**config.mk**
```make
export PLATFORM = asap7
export DESIGN_NAME = pc_ir_unit
export DESIGN_NICKNAME = d
export VERILOG_FILES = /design/src/rtl/pc_ir_unit.sv
export SDC_FILE = /design/constraint.sdc
export NUM_CORES = 1
export LEC_CHECK = 0
export ABC_AREA = 1
export BUFFER_PORTS_ARGS = -buffer_cell BUFx2_ASAP7_75t_R
export CAP_MARGIN = 20
export CORE_MARGIN = 1
export CORE_UTILIZATION = 45
export CORNER = TC
export CTS_CLUSTER_DIAMETER = 10
export CTS_CLUSTER_SIZE = 12
export DETAILED_ROUTE_END_ITERATION = 6
export PLACE_DENSITY = 0.73
export SLEW_MARGIN = 15
export SYNTH_ARGS = -nofsm -noshare
export SYNTH_HDL_FRONTEND = slang
export SYNTH_SLANG_ARGS = --single-unit
```
**constraint.sdc**
```tcl
# times in ps, capacitances in fF
create_clock -name clk -period 305 [get_ports clk]
set_input_delay 61 -clock clk [delete_from_list [all_inputs] [get_ports clk]]
set_output_delay 61 -clock clk [all_outputs]
set_load 5 [all_outputs]
```
**src/rtl/pc_ir_unit.sv**
```systemverilog
// Program counter, instruction register, MDR and ALU-output registers for a
// multicycle datapath, with a fetch counter and a sticky misaligned-address flag.
module pc_ir_unit #(
    parameter int unsigned         WIDTH    = 32,
    parameter logic [WIDTH-1:0]    RESET_PC = '0
) (
    input  logic             clk,
    input  logic             reset,
    input  logic             pcen,
    input  logic [1:0]       pcsrc,
    input  logic             irwrite,
    input  logic             iord,
    input  logic [WIDTH-1:0] aluresult,
    input  logic [WIDTH-1:0] memrdata,
    output logic [WIDTH-1:0] pc,
    output logic [WIDTH-1:0] adr,
    output logic [WIDTH-1:0] instr,
    output logic [5:0]       op,
    output logic [5:0]       funct,
    output logic [WIDTH-1:0] data,
    output logic [WIDTH-1:0] aluout,
    output logic [WIDTH-1:0] instret,
    output logic             adrerr
);

    logic [WIDTH-1:0] pc_q, pc_d;
    logic [WIDTH-1:0] instr_q, instr_d;
    logic [WIDTH-1:0] data_q;
    logic [WIDTH-1:0] aluout_q;
    logic [WIDTH-1:0] instret_q, instret_d;
    logic             adrerr_q, adrerr_d;
    logic [WIDTH-1:0] next_pc;
    logic [WIDTH-1:0] adr_w;

    assign adr_w = iord ? aluout_q : pc_q;

    // Jump target is built from the pre-edge instr, so a simultaneous IR load
    // cannot affect the PC written on the same edge.
    always_comb begin
        next_pc = pc_q;
        unique case (pcsrc)
            2'b00:   next_pc = aluresult;
            2'b01:   next_pc = aluout_q;
            2'b10:   next_pc = {pc_q[31:28], instr_q[25:0], 2'b00};
            default: next_pc = pc_q;
        endcase
    end

    always_comb begin
        pc_d      = pc_q;
        instr_d   = instr_q;
        instret_d = instret_q;
        adrerr_d  = adrerr_q;
        if (pcen) begin
            pc_d = next_pc;
        end
        if (irwrite) begin
            instr_d   = memrdata;
            instret_d = instret_q + WIDTH'(1);
        end
        if (adr_w[1:0] != 2'b00) begin
            adrerr_d = 1'b1;
        end
    end

    always_ff @(posedge clk or negedge reset) begin
        if (!reset) begin
            pc_q      <= RESET_PC;
            instr_q   <= '0;
            data_q    <= '0;
            aluout_q  <= '0;
            instret_q <= '0;
            adrerr_q  <= 1'b0;
        end else begin
            pc_q      <= pc_d;
            instr_q   <= instr_d;
            data_q    <= memrdata;
            aluout_q  <= aluresult;
            instret_q <= instret_d;
            adrerr_q  <= adrerr_d;
        end
    end

    assign pc      = pc_q;
    assign adr     = adr_w;
    assign instr   = instr_q;
    assign op      = instr_q[31:26];
    assign funct   = instr_q[5:0];
    assign data    = data_q;
    assign aluout  = aluout_q;
    assign instret = instret_q;
    assign adrerr  = adrerr_q;

endmodule

```
**asap7_excerpts/config.mk**
```make
# Some lines of asap7/config.mk
# A value set with ?= is a default, which the design's own settings replace.
export DONT_USE_CELLS          = *x1p*_ASAP7* *xp*_ASAP7*
export DONT_USE_CELLS          += SDF* ICG*
export IO_PLACER_H             ?= M4
export IO_PLACER_V             ?= M5
export PLACE_DENSITY ?= 0.60
export MIN_ROUTING_LAYER       ?= M2
export MIN_CLK_ROUTING_LAYER   ?= M4
export MAX_ROUTING_LAYER       ?= M7
```
**asap7_excerpts/tech.lef**
```lef
# Some lines of asap7/lef/asap7_tech_1x_201209.lef
LAYER M2
  TYPE ROUTING ;
  DIRECTION HORIZONTAL ;
  WIDTH 0.018 ;
  PITCH 0.045 0.036 ;
END M2
LAYER M3
  TYPE ROUTING ;
  DIRECTION VERTICAL ;
  PITCH 0.036 ;
  WIDTH 0.018 ;
END M3
LAYER M4
  TYPE ROUTING ;
  DIRECTION HORIZONTAL ;
  PITCH 0.048 ;
  WIDTH 0.024 ;
END M4
LAYER M5
  TYPE ROUTING ;
  DIRECTION VERTICAL ;
  PITCH 0.048 ;
  WIDTH 0.024 ;
END M5
LAYER M6
  TYPE ROUTING ;
  DIRECTION HORIZONTAL ;
  PITCH 0.064 ;
  WIDTH 0.032 ;
END M6
LAYER M7
  TYPE ROUTING ;
  DIRECTION VERTICAL ;
  PITCH 0.064 ;
  WIDTH 0.032 ;
  TYPE ROUTING ;
  DIRECTION VERTICAL ;
END M7
# Some lines of asap7/lef/asap7sc7p5t_28_R_1x_220121a.lef
SITE asap7sc7p5t
  CLASS CORE ;
  SIZE 0.054 BY 0.270 ;
END asap7sc7p5t
```
**asap7_excerpts/setRC.tcl**
```tcl
# Some lines of asap7/setRC.tcl
# kohm/um and fF/um, for estimates until the routed wires are extracted.
set_layer_rc -layer M2 -resistance 4.62311E-02 -capacitance 1.84542E-01
set_layer_rc -layer M3 -resistance 3.63251E-02 -capacitance 1.53955E-01
set_layer_rc -layer M4 -resistance 2.03083E-02 -capacitance 1.89434E-01
set_layer_rc -layer M5 -resistance 1.93005E-02 -capacitance 1.71593E-01
set_layer_rc -layer M6 -resistance 1.18619E-02 -capacitance 1.76146E-01
set_layer_rc -layer M7 -resistance 1.25311E-02 -capacitance 1.47030E-01
set_wire_rc -signal -resistance 3.23151E-02 -capacitance 1.73323E-01
set_wire_rc -clock -resistance 5.13971E-02 -capacitance 1.44549E-01
```
**asap7_excerpts/cells.lib**
```liberty
/* Parts of the Liberty data used for synthesis and timing (excerpt, values as in the source).
   Cells: for some kinds of gate, the type with the most instances after synthesis (run 1). Some
   cells of the worst setup path after synthesis (run 1) are included. Delay tables are given for
   some arcs of that path, cut to the rows and columns near its slews and loads. Of an arc's
   conditions, only those that set its delay on the path are kept. Further tables are examples, with
   their first few index points only. All files have the units and conditions of the first. Other
   cells, attributes and tables are omitted. */
/* asap7/lib/NLDM/asap7sc7p5t_AO_RVT_TT_nldm_211120.lib.gz */
library (asap7sc7p5t_AO_RVT_TT_nldm_211120) {
  delay_model : table_lookup;
  capacitive_load_unit (1,ff);
  leakage_power_unit : "1pW";
  time_unit : "1ps";
  voltage_unit : "1V";
  nom_temperature : 25;
  nom_voltage : 0.7;
  operating_conditions (PVT_0P7V_25C) {
    process : 1;
    temperature : 25;
    voltage : 0.7;
  }
  cell (AO21x1_ASAP7_75t_R) {
    area : 0.08748;
    leakage_power () {
      value : 121.333;
    }
    pin (Y) {
      direction : output;
      function : "(A1 * A2) + (B)";
      max_capacitance : 46.08;
    }
    pin (A1) {
      direction : input;
      capacitance : 0.556025;
    }
    pin (A2) {
      direction : input;
      capacitance : 0.57002;
    }
    pin (B) {
      direction : input;
      capacitance : 0.570737;
    }
  }
}
/* asap7/lib/NLDM/asap7sc7p5t_INVBUF_RVT_TT_nldm_220122.lib.gz */
library (asap7sc7p5t_INVBUF_RVT_TT_nldm_211120) {
  cell (INVx1_ASAP7_75t_R) {
    area : 0.04374;
    leakage_power () {
      value : 51.1588;
    }
    pin (Y) {
      direction : output;
      function : "!A";
      max_capacitance : 46.08;
    }
    pin (A) {
      direction : input;
      capacitance : 0.619928;
    }
  }
}
/* asap7/lib/NLDM/asap7sc7p5t_SEQ_RVT_TT_nldm_220123.lib */
library (asap7sc7p5t_SEQ_RVT_TT_nldm_220123) {
  lu_table_template (delay_template_7x7) {
    variable_1 : input_net_transition;
    variable_2 : total_output_net_capacitance;
  }
  power_lut_template (passive_power_template_7x1) {
    variable_1 : input_transition_time;
  }
  cell (DFFASRHQNx1_ASAP7_75t_R) {
    area : 0.37908;
    leakage_power () {
      value : 288.555;
    }
    pin (QN) {
      direction : output;
      function : "IQN";
      max_capacitance : 46.08;
      timing () {
        related_pin : "CLK";
        timing_sense : non_unate;
        timing_type : rising_edge;
        cell_rise (delay_template_7x7) {
          index_1 ("5, 10, 20");
          index_2 ("2.88, 5.76, 11.52");
          values ( \
            "65.0016, 79.1087, 103.387", \
            "66.7304, 80.8384, 105.117", \
            "70.0939, 84.197, 108.496" \
          );
        }
      }
    }
    pin (CLK) {
      direction : input;
      capacitance : 0.462899;
      internal_power () {
        when : "(!D * !RESETN * !SETN * !QN)";
        rise_power (passive_power_template_7x1) {
          index_1 ("5, 10");
          values ( \
            "0.267014, 0.264108" \
          );
        }
      }
    }
    pin (D) {
      direction : input;
      capacitance : 0.561679;
    }
    pin (RESETN) {
      direction : input;
      capacitance : 0.73979;
    }
    pin (SETN) {
      direction : input;
      capacitance : 1.07945;
    }
    ff (IQN,IQNN) {
      clear : "!SETN";
      clocked_on : "CLK";
      next_state : "!D";
      preset : "!RESETN";
    }
  }
}
/* asap7/lib/NLDM/asap7sc7p5t_SIMPLE_RVT_TT_nldm_211120.lib.gz */
library (asap7sc7p5t_SIMPLE_RVT_TT_nldm_211120) {
  lu_table_template (delay_template_7x7_x1) {
    variable_1 : input_net_transition;
    variable_2 : total_output_net_capacitance;
  }
  power_lut_template (power_template_7x7_x1) {
    variable_1 : input_transition_time;
    variable_2 : total_output_net_capacitance;
  }
  cell (NAND2x1_ASAP7_75t_R) {
    area : 0.08748;
    leakage_power () {
      value : 91.2355;
    }
    pin (Y) {
      direction : output;
      function : "(!A) + (!B)";
      max_capacitance : 46.08;
      timing () {
        related_pin : "A";
        timing_sense : negative_unate;
        timing_type : combinational;
        cell_rise (delay_template_7x7_x1) {
          index_1 ("10, 20, 40");
          index_2 ("1.44, 2.88");
          values ( \
            "15.154, 20.9162", \
            "18.7545, 24.5881", \
            "25.3203, 32.1452" \
          );
        }
      }
    }
    pin (A) {
      direction : input;
      capacitance : 0.990183;
    }
    pin (B) {
      direction : input;
      capacitance : 0.990331;
    }
  }
  cell (NAND3x1_ASAP7_75t_R) {
    area : 0.16038;
    pin (Y) {
      direction : output;
      function : "(!A) + (!B) + (!C)";
      max_capacitance : 46.08;
      timing () {
        related_pin : "A";
        timing_sense : negative_unate;
        timing_type : combinational;
        cell_rise (delay_template_7x7_x1) {
          index_1 ("20, 40, 80");
          index_2 ("0.72, 1.44, 2.88, 5.76");
          values ( \
            "14.7133, 18.0417, 23.9237, 35.6687", \
            "19.5648, 24.0707, 31.2752, 42.906", \
            "26.5567, 32.7135, 42.4809, 57.1738" \
          );
        }
      }
    }
    pin (A) {
      direction : input;
      capacitance : 1.29358;
    }
    pin (B) {
      direction : input;
      capacitance : 1.26033;
    }
    pin (C) {
      direction : input;
      capacitance : 1.208;
    }
  }
  cell (NOR2x1_ASAP7_75t_R) {
    area : 0.08748;
    leakage_power () {
      value : 82.0628;
    }
    pin (Y) {
      direction : output;
      function : "(!A * !B)";
      max_capacitance : 46.08;
      timing () {
        related_pin : "B";
        timing_sense : negative_unate;
        timing_type : combinational;
        cell_fall (delay_template_7x7_x1) {
          index_1 ("10, 20, 40, 80, 160");
          index_2 ("0.72, 1.44, 2.88, 5.76");
          values ( \
            "9.06089, 11.5417, 16.4448, 25.7787", \
            "11.6821, 14.8341, 19.867, 29.299", \
            "15.2783, 19.5744, 26.2043, 36.3938", \
            "20.1884, 25.9605, 35.1044, 48.7026", \
            "26.9752, 34.8514, 47.2917, 66.0905" \
          );
        }
      }
      internal_power () {
        related_pin : "B";
        rise_power (power_template_7x7_x1) {
          index_1 ("5, 10");
          index_2 ("0.72, 1.44, 2.88");
          values ( \
            "0.228081, 0.232551, 0.235763", \
            "0.22085, 0.227728, 0.229636" \
          );
        }
      }
    }
    pin (A) {
      direction : input;
      capacitance : 1.00136;
    }
    pin (B) {
      direction : input;
      capacitance : 1.01718;
    }
  }
  cell (NOR2x2_ASAP7_75t_R) {
    area : 0.1458;
    pin (Y) {
      direction : output;
      function : "(!A * !B)";
      max_capacitance : 92.16;
      timing () {
        related_pin : "B";
        timing_sense : negative_unate;
        timing_type : combinational;
        cell_fall (delay_template_7x7_x1) {
          index_1 ("20, 40");
          index_2 ("5.76, 11.52, 23.04");
          values ( \
            "20.0166, 29.4381, 48.2054", \
            "26.3428, 36.6075, 55.2911" \
          );
        }
      }
    }
    pin (A) {
      direction : input;
      capacitance : 1.93079;
    }
    pin (B) {
      direction : input;
      capacitance : 2.05083;
    }
  }
  cell (XOR2x2_ASAP7_75t_R) {
    area : 0.16038;
    pin (Y) {
      direction : output;
      function : "(A * !B) + (!A * B)";
      max_capacitance : 92.16;
      timing () {
        related_pin : "A";
        timing_sense : negative_unate;
        timing_type : combinational;
        when : "B";
        cell_rise (delay_template_7x7_x1) {
          index_1 ("10, 20, 40");
          index_2 ("1.44, 2.88");
          values ( \
            "33.7981, 37.603", \
            "37.0541, 40.8184", \
            "42.2355, 46.0374" \
          );
        }
      }
    }
    pin (A) {
      direction : input;
      capacitance : 0.920837;
    }
    pin (B) {
      direction : input;
      capacitance : 0.972031;
    }
  }
}
```
# == Use of the excerpt's cells after synthesis (run 1) ==
# synth_cells_by_type
lib_cell,n,total_area_um2
INVx1,175,7.654
DFFASRHQNx1,161,61.032
NOR2x1,117,10.235
AO21x1,75,6.561
NAND2x1,49,4.287
XOR2x2,17,2.726
NAND3x1,11,1.764
NOR2x2,7,1.021
types not in the excerpt (27),165,21.083
total,777,116.363

# == Worst setup path after synthesis (run 1), arc by arc ==
# OpenSTA, ideal clock, no wires.
# synth_path_start
path_kind,reg2reg
launch_clk_at_ps,0.0
# synth_path_arcs
lib_cell,arc,edges,input_transition_ps,fanout,output_load_fF,cell_delay_ps
DFFASRHQNx1,CLK -> QN,rise -> rise,0.0,5,5.67,76.9
NOR2x1,B -> Y,rise -> fall,62.5,3,3.23,32.7
NAND2x1,A -> Y,fall -> rise,35.9,1,2.05,26.8
NOR2x2,B -> Y,rise -> fall,30.1,5,5.88,23.4
NAND3x1,A -> Y,fall -> rise,31.5,2,1.86,23.4
NOR2x1,B -> Y,rise -> fall,29.1,1,0.92,14.3
XOR2x2,A -> Y,fall -> rise,14.3,1,0.56,32.9
# synth_capture
t_arrival_ps,230.4
t_required_ps,286.0
slack_ps,55.6

==> metrics.txt, run 1 <==
status complete, no violations; area share of fa/ha/maj cells after synthesis 0; chip width around 18 um; Avg WL per Cell 1.95 um; root buffer cell BUFx4; ys flop type DFFASRHQNx1; Worst VDD drop 0.00471 V; Mean Syn Cell Area 0.150 sq um; M2 WL 995 um; setup_tns 0 ps; CTS tree done; commonest non-fill, non-tap cell in the layout BUFx2; YS warnings 1; Slew Limit Fails 0; # port buffers 275; Final #Nets 1405; die height 18.1 um; share of layout cells above drive strength 1 0.383; Leak Pwr 104 nW; std cell rows 59; 1st-pass router iterations 4; worst min path class in2async; max layer used M5; Synth area leaders DFFASRHQNx1, NOR2x1, INVx1; DRT iter0 DRCs between 150 and 200; io pins 276; CTS Buf Count 17; largest family of logic cells by synthesized area simple AND/OR/NAND/NOR gates; area leader, netlist DFFASRHQNx1; Finished Core Util 0.630; H-tree depth 4; Tmin final ~290 ps; fraction of registers with async set/reset 1.00; CP Launch Type register; Simple-Gate Fraction of Synth Area 0.188; M3 wire length 1.32 mm; Mapped Cells 777; Post-Place Worst Slack 37.0 ps; relative slew slack 0.575; max_cap viols 0; Final Hold Fails 0; final hold slack 6.04 ps; vias post-DR approximately 9000; P per Cell Area 10900 nW/um^2; final WL 2.85 mm; post-synthesis sequential area ratio 0.524; # fillers about 1300; Setup Buffers After CTS 0; Final Total Pwr 0.00176 W; clock skew approximately 6.3 ps; critical path endpoint category output pin; Final WS setup 10.4 ps; Area Overhead vs Synth 38.2%; post-synthesis cell area 116 sq um; CP arrival between 200 and 250 ps; Period Utilization, post-route 0.966; clk buf depth 2; worst skew pair latency 85 ps; complex-gate fraction of the synthesized area 0.154; post-synth top area share 0.524; Clock transition at path regs 18 ps; CP required roughly 240 ps; Starting Density 0.455; Slew @ Worst Pin 136 ps; grt ovf 0; vias per std cell 6.11; DRC 0; number of nets with antenna violations after routing 0; largest net degree at the start of global routing 65; flops & latches, synth 161; Routed M4 length ~410 um; first-pass GRT wire length 4.42 mm; post-synthesis xor/xnor area fraction 0.0323; Peak Freq around 3.4 GHz; RSZ-0062 raised after global routing no; post-DP HPWL 2.16 mm; Placeable Area 255 sq um; total track usage 0.106; clk sinks 161; Die ar. 327 sq um; count of cell types in the netlist 35; Inserted Diodes 0; commonest cells after routing, fill and taps aside BUFx2, INVx1, DFFASRHQNx1, TIEHIx1, NOR2x1; Final setup viols 0; RePlAce Congestion approximately 0.57; CP Max Fanout 4; vias in the first global route ~8300; critical path class reg2out
[routing by layer]
metal  vias up  global-route usage
M1        3313                   -
M2        4835               0.241
M3         663               0.207
M4         144              0.0473
M5           0              0.0303
M6           0                   0
M7           -                   0
[cell type report]
cell class / count / area, sq um / share of cell area
clock buffers: 18 / 3.54 / 0.0220
repair buffers: 419 / 31.3 / 0.194
tie cells: 161 / 7.04 / 0.0438
clock inverters: 14 / 2.73 / 0.0169
inverters: 182 / 8.16 / 0.0508
multi-input cells: 392 / 43.7 / 0.271
well taps: 118 / 3.44 / 0.0214
flip-flops and latches: 161 / 61.0 / 0.379
[cells in the mapped netlist, types with 2 or more instances]
| cell | instances |
|---|---|
| XOR2x1 | 5 |
| AOI221x1 | 18 |
| AND3x1 | 6 |
| OA21x2 | 12 |
| OR3x1 | 2 |
| INVx3 | 2 |
| BUFx3 | 8 |
| AOI21x1 | 7 |
| NAND2x1 | 49 |
| AND2x2 | 4 |
| BUFx6f | 2 |
| OAI21x1 | 4 |
| NAND3x1 | 11 |
| DFFASRHQNx1 | 161 |
| NAND3x2 | 2 |
| NOR3x1 | 7 |
| AOI22x1 | 33 |
| NOR2x2 | 7 |
| INVx1 | 175 |
| NAND2x2 | 10 |
| NOR2x1 | 117 |
| INVx2 | 3 |
| BUFx2 | 29 |
| XOR2x2 | 17 |
| AO21x1 | 75 |
| OA22x2 | 2 |
[registers in the layout, indices dropped and copies added, names as in the netlist]
| name | cells |
|---|---|
| adrerr | 1 |
| aluout | 32 |
| data | 32 |
| instr | 32 |
| instret | 32 |
| pc | 32 |
[where the power goes]
part	internal [W]	switching (W)
clock network	0.000269	0.000275
registers	0.000576	0.0000666
logic	0.000202	0.000367
total	0.00105	0.000709
[worst paths after layout]
kind | cells after the start | endpoint | startpoint | slack (ps)
max | 3 | instret[2] | instret[2] | 10
min | 2 | instret[4] | reset | 6
max reg2reg | 6 | instret[21] | instret[1] | 31
min reg2reg | 1 | pc[12] | pc[12] | 64
max in group asynchronous | 3 | aluout[26] | reset | 196
min in group clk | 3 | data[26] | memrdata[26] | 10
[cell families after synthesis]
| group | Yosys count |
|---|---|
| AOI/OAI and AO/OA | 152 |
| xor gates and xnor gates | 23 |
| buffers and inverters | 223 |
| DFF | 161 |
| other | 1 |
| and+or+nand+nor | 217 |
[per-stage QoR]
stage,std cells,area [sq um]
detailed placement,1304,145
global route,1465,161
global placement,1304,145
floorplan,937,123
finish,1465,161
CTS,1465,161
[repair_timing]
| item | 4_1_cts | 5_1_grt |
|---|---|---|
| hold buffers | 129 | 0 |
| gates resized for setup | 0 | 0 |
| endpoints found under the hold margin | 148 | 0 |
[critical path: stages, from the launching register on]
cell and delay [ps]:
DFFASRHQNx1 70, BUFx3 34, INVx2 16, BUFx2 30
Power figures use the tool's default switching activity.
==> run 2, diff against run 1 <==
--- a/config.mk
+++ b/config.mk
@@ -8,6 +8,7 @@
 export ABC_AREA = 1
 export BUFFER_PORTS_ARGS = -buffer_cell BUFx2_ASAP7_75t_R
 export CAP_MARGIN = 20
+export CORE_ASPECT_RATIO = 0.8
 export CORE_MARGIN = 1
 export CORE_UTILIZATION = 45
 export CORNER = TC
==> metrics.txt, run 2 (synthesized netlist as in run 1, its figures left out) <==
status complete, no violations; vias post-DR 8995 (+0.45%); Peak Freq 3.34 GHz (-1.7%); worst min path class in2async; post-DP HPWL 2.24 mm (+3.7%); clock skew 6.87 ps (+0.611 ps); clk buf depth 2 (unchanged); Leak Pwr 105 nW (+0.95%); CP Launch Type register; CP arrival 239 ps (+5 ps); commonest cells after routing, fill and taps aside BUFx2, INVx1, DFFASRHQNx1, TIEHIx1, NOR2x1; commonest non-fill, non-tap cell in the layout BUFx2; # fillers 1320 (-1.5%); Area Overhead vs Synth 38.2% (about the same); Slowest-stage cell, CP DFFASRHQNx1; Multi-input gate area 43.7 sq um (unchanged); vias in the first global route 8574 (+2.8%); Placeable Area 252 sq um (-1.5%); die height 16.4 um (-9.4%); critical path endpoint category output pin; share of layout cells above drive strength 1 0.385 (+0.00228); worst path cell trace BUFx3, INVx1, BUFx2; DRT iter0 DRCs 206 (+34%); DRC 0 (unchanged); slowest stage delay, CP 74 ps (+4 ps); total track usage 0.111 (+0.00440); Resize count post-CTS 0 (unchanged); reg2reg setup slack 32 ps (about the same); CP required 244 ps (about the same); Final setup viols 0 (unchanged); clk sinks 161 (unchanged); final WL 2.97 mm (+4.0%); number of nets with antenna violations after routing 0 (unchanged); CTS Buf Count 17 (unchanged); Inserted Diodes 0 (unchanged); H-tree depth 4 (unchanged); largest net degree at the start of global routing 65 (unchanged); first-pass GRT wire length 4.61 mm (+4.2%); RSZ-0062 raised after global routing no; relative slew slack 0.507 (-0.0672); setup_tns 0 ps (unchanged); Period Utilization, post-route 0.982 (+0.0164); CTS tree done; Slew Limit Fails 0 (unchanged); critical path class reg2out; 1st-pass router iterations 4 (unchanged); Final #Nets 1411 (+0.43%); io pins 276 (unchanged); Starting Density 0.462 (+0.00683); CP Max Fanout 3 (-1); std cell rows 52 (-12%); P per Cell Area 11000 nW/um^2 (+0.80%); Avg WL per Cell 2.04 um (+4.6%); Tmin final 300 ps (+4.99 ps); dpl cell area 145 sq um (about the same); worst skew pair latency 86 ps (about the same); grt ovf 0 (unchanged); RePlAce Congestion 0.589 (+3.8%); Slew @ Worst Pin 158 ps (+21.5 ps); vias per std cell 6.18 (+1.1%); design area 161 sq um (about the same); Clock transition at path regs 18 ps (about the same); Finished Core Util 0.639 (+0.00927); Storage cell area 61.0 sq um (unchanged); max_cap viols 0 (unchanged); Worst VDD drop 0.00466 V (-1.0%); Final Hold Fails 0 (unchanged); # port buffers 275 (unchanged); final hold slack 2.72 ps (-3.33 ps); root buffer cell BUFx4; chip width 20.0 um (+10%); Die ar. 327 sq um (+0.12%)
==> run 2: cell count changes in the layout (fill, tap and decap cells not counted), sizes merged <==
| cell | change |
|---|---|
| BUF | +6 |
| CKINVDC | -1 |
==> run 2: final timing paths <==
kind / from / to / cells past startpoint
max: instret[25] / instret[25] / 3
min: reset / instret[25] / 2
max reg2reg: instret[4] / instret[23] / 6
min reg2reg: pc[24] / pc[24] / 1
max in group asynchronous: reset / aluout[31] / 3
min in group clk: memrdata[20] / data[20] / 3
==> run 2: per-stage QoR <==
step	cells	worst slack (ps)	total power, W
CTS	1453	6.49	0.00177
detailed placement	1293	37.9	0.00120
finish	1456	5.40	0.00177
global placement	1293	44.0	0.00120
global route	1456	0.753	0.00182
floorplan	937	55.6	0.00104
==> run 2: routing by layer <==
| layer | up-vias | global-route usage | routed length [um] |
|---|---|---|---|
| M5 | 0 | 0.0335 | 154 |
| M1 | 3327 | - | - |
| M7 | - | 0 | 0 |
| M2 | 4813 | 0.251 | 1050 |
| M6 | 0 | 0 | 0 |
| M4 | 159 | 0.0434 | 373 |
| M3 | 696 | 0.217 | 1390 |
==> run 2: power breakdown <==
part	total, W	switching, W	internal (W)	leakage [nW]
registers	0.000643	0.0000671	0.000576	28.8
logic	0.000579	0.000372	0.000207	69.4
clock network	0.000547	0.000275	0.000271	7.16
==> run 2: timing repair <==
action / 4_1_cts / 5_1_grt
hold buffers: 129 / 0
endpoints found under the setup margin: 0 / 2
setup buffers: 0 / 3
endpoints found under the hold margin: 113 / 0
==> run 2: final cells by class <==
cell class / count / area share
Clock inverter: 13 / 0.0154
Tap cell: 104 / 0.0189
Tie cell: 161 / 0.0438
Sequential cell: 161 / 0.380
Timing Repair Buffer: 425 / 0.198
Inverter: 182 / 0.0508
Multi-Input combinational cell: 392 / 0.271
Clock buffer: 18 / 0.0222
==> run 2: critical path: cells and delay by family, from the launching register on <==
| family | cells | cell delay [ps] |
|---|---|---|
| DFF | 1 | 74 |
| buffers and inverters | 3 | 78 |
==> run 3, diff against run 2 <==
--- a/config.mk
+++ b/config.mk
@@ -16,6 +16,7 @@
 export CTS_CLUSTER_SIZE = 12
 export DETAILED_ROUTE_END_ITERATION = 6
 export PLACE_DENSITY = 0.73
+export RECOVER_POWER = 50
 export SLEW_MARGIN = 15
 export SYNTH_ARGS = -nofsm -noshare
 export SYNTH_HDL_FRONTEND = slang
==> metrics.txt, run 3 (synthesized netlist as in run 1, its figures left out) <==
worst min path class in2reg; Slew @ Worst Pin 244 ps (+86.4 ps); Leak Pwr 105 nW (-0.63%); std cell rows 52 (unchanged); post-DP HPWL 2.24 mm (unchanged); DRC 0 (unchanged); Die ar. 327 sq um (unchanged); commonest cells after routing, fill and taps aside BUFx2, INVx1, DFFASRHQNx1, TIEHIx1, NOR2x1; Worst VDD drop 0.00468 V (+0.33%); clock skew 7.06 ps (+0.185 ps); Peak Freq 3.35 GHz (+0.45%); # port buffers 275 (unchanged); Period Utilization, post-route 0.978 (-0.00443); root buffer cell BUFx4; relative slew slack 0.238 (-0.270); clk buf depth 2 (unchanged); worst skew pair latency 87 ps (about the same); setup_tns 0 ps (unchanged); Avg WL per Cell 2.04 um (unchanged); status complete, no violations; Psw 0.000715 W (about the same); RePlAce Congestion 0.589 (unchanged); Clk pwr share 0.310 (about the same); grt ovf 0 (unchanged); share of layout cells above drive strength 1 0.385 (unchanged); reg2reg setup slack 31 ps (about the same); number of nets with antenna violations after routing 0 (unchanged); R2R cell count 6 (unchanged); Worst Hold Path Cells 3; chip width 20.0 um (unchanged); Slew Limit Fails 0 (unchanged); DRT iter0 DRCs 203 (-1.5%); io pins 276 (unchanged); critical path class reg2out; Inserted Diodes 0 (unchanged); # fillers 1319 (-0.076%); total track usage 0.111 (unchanged); CP Launch Type register; clk sinks 161 (unchanged); max_cap viols 0 (unchanged); CTS tree done; Tmin final 298 ps (-1.35 ps); vias post-DR 8995 (unchanged); Seq pwr share 0.364 (about the same); Resize count post-CTS 0 (unchanged); CP arrival 237 ps (about the same); CTS Buf Count 17 (unchanged); Starting Density 0.462 (unchanged); Area Overhead vs Synth 37.9%; first-pass GRT wire length 4.61 mm (unchanged); Cell Int Power 0.00105 W (-0.11%); final WL 2.97 mm (unchanged); Final WS setup 6.75 ps (+1.35 ps); CP required 244 ps (about the same); critical path endpoint category output pin; Clock transition at path regs 22 ps (+4 ps); Comb pwr share 0.326 (about the same); commonest non-fill, non-tap cell in the layout BUFx2; Sw Share 0.404 (+0.000490); 1st-pass router iterations 4 (unchanged); die height 16.4 um (unchanged); final hold slack 8.10 ps (+5.38 ps); Post-Place Worst Slack 37.9 ps (unchanged); vias per std cell 6.18 (unchanged); Placeable Area 252 sq um (unchanged); H-tree depth 4 (unchanged); P per Cell Area 11000 nW/um^2 (+0.18%); Final Hold Fails 0 (unchanged); vias in the first global route 8574 (unchanged); RSZ-0062 raised after global routing no; CP Max Fanout 3 (unchanged); Final #Nets 1411 (unchanged); largest net degree at the start of global routing 65 (unchanged); Final setup viols 0 (unchanged)
-- run 3: critical path, cell delays in order (launching register included) --
cell         delay, ps
DFFASRHQNx1         74
BUFx3               32
INVx1               15
BUFx2               30
-- run 3: area by class of cell --
type	instances	area (sq um)	area share
sequential	161	61.0	0.380
inverter	182	8.16	0.0509
clock inverter	13	2.48	0.0154
clock buffer	18	3.57	0.0223
multi-input combinational	392	43.7	0.272
timing repair buffer	425	31.5	0.196
tap	104	3.03	0.0189
tie	161	7.04	0.0439
-- run 3: metal layers --
metal,vias up,GRT usage,wire length (um)
M1,3326,-,-
M2,4847,0.251,1050
M3,662,0.217,1390
M4,160,0.0434,374
M5,0,0.0335,160
M6,0,0,0
M7,-,0,0
-- run 3: what timing repair did --
action	in CTS	in global routing
hold endpoints to repair	113	0
hold buffers	129	0
setup endpoints to repair	0	2
setup buffers	0	3
-- run 3: path summary, 6_finish.rpt --
kind / from / end
min reg2reg: pc[21] / pc[21]
max: instret[25] / instret[25]
max reg2reg: instret[4] / instret[23]
min in group asynchronous: reset / instret[25]
max in group asynchronous: reset / aluout[31]
min: memrdata[20] / data[20]
-- run 3: power by group through the flow --
| stage | Combinational [W] | Clock [W] | Sequential, W |
|---|---|---|---|
| 2_1_floorplan | 0.000401 | 0 | 0.000644 |
| 5_1_grt | 0.000603 | 0.000571 | 0.000647 |
| 6_report | 0.000577 | 0.000548 | 0.000643 |
| 4_1_cts | 0.000574 | 0.000553 | 0.000643 |
| 3_5_place_dp | 0.000545 | 0 | 0.000655 |
| 3_3_place_gp | 0.000542 | 0 | 0.000654 |
-- run 3: through the flow --
step                      instance area [sq um]   util  power [W]  instances
after global placement                      145  0.576    0.00120       1293
after CTS                                   161  0.638    0.00177       1453
after floorplan                             123      -    0.00104        937
final                                       160  0.638    0.00177       1456
after detailed placement                    145  0.576    0.00120       1293
after global routing                        160  0.638    0.00182       1456
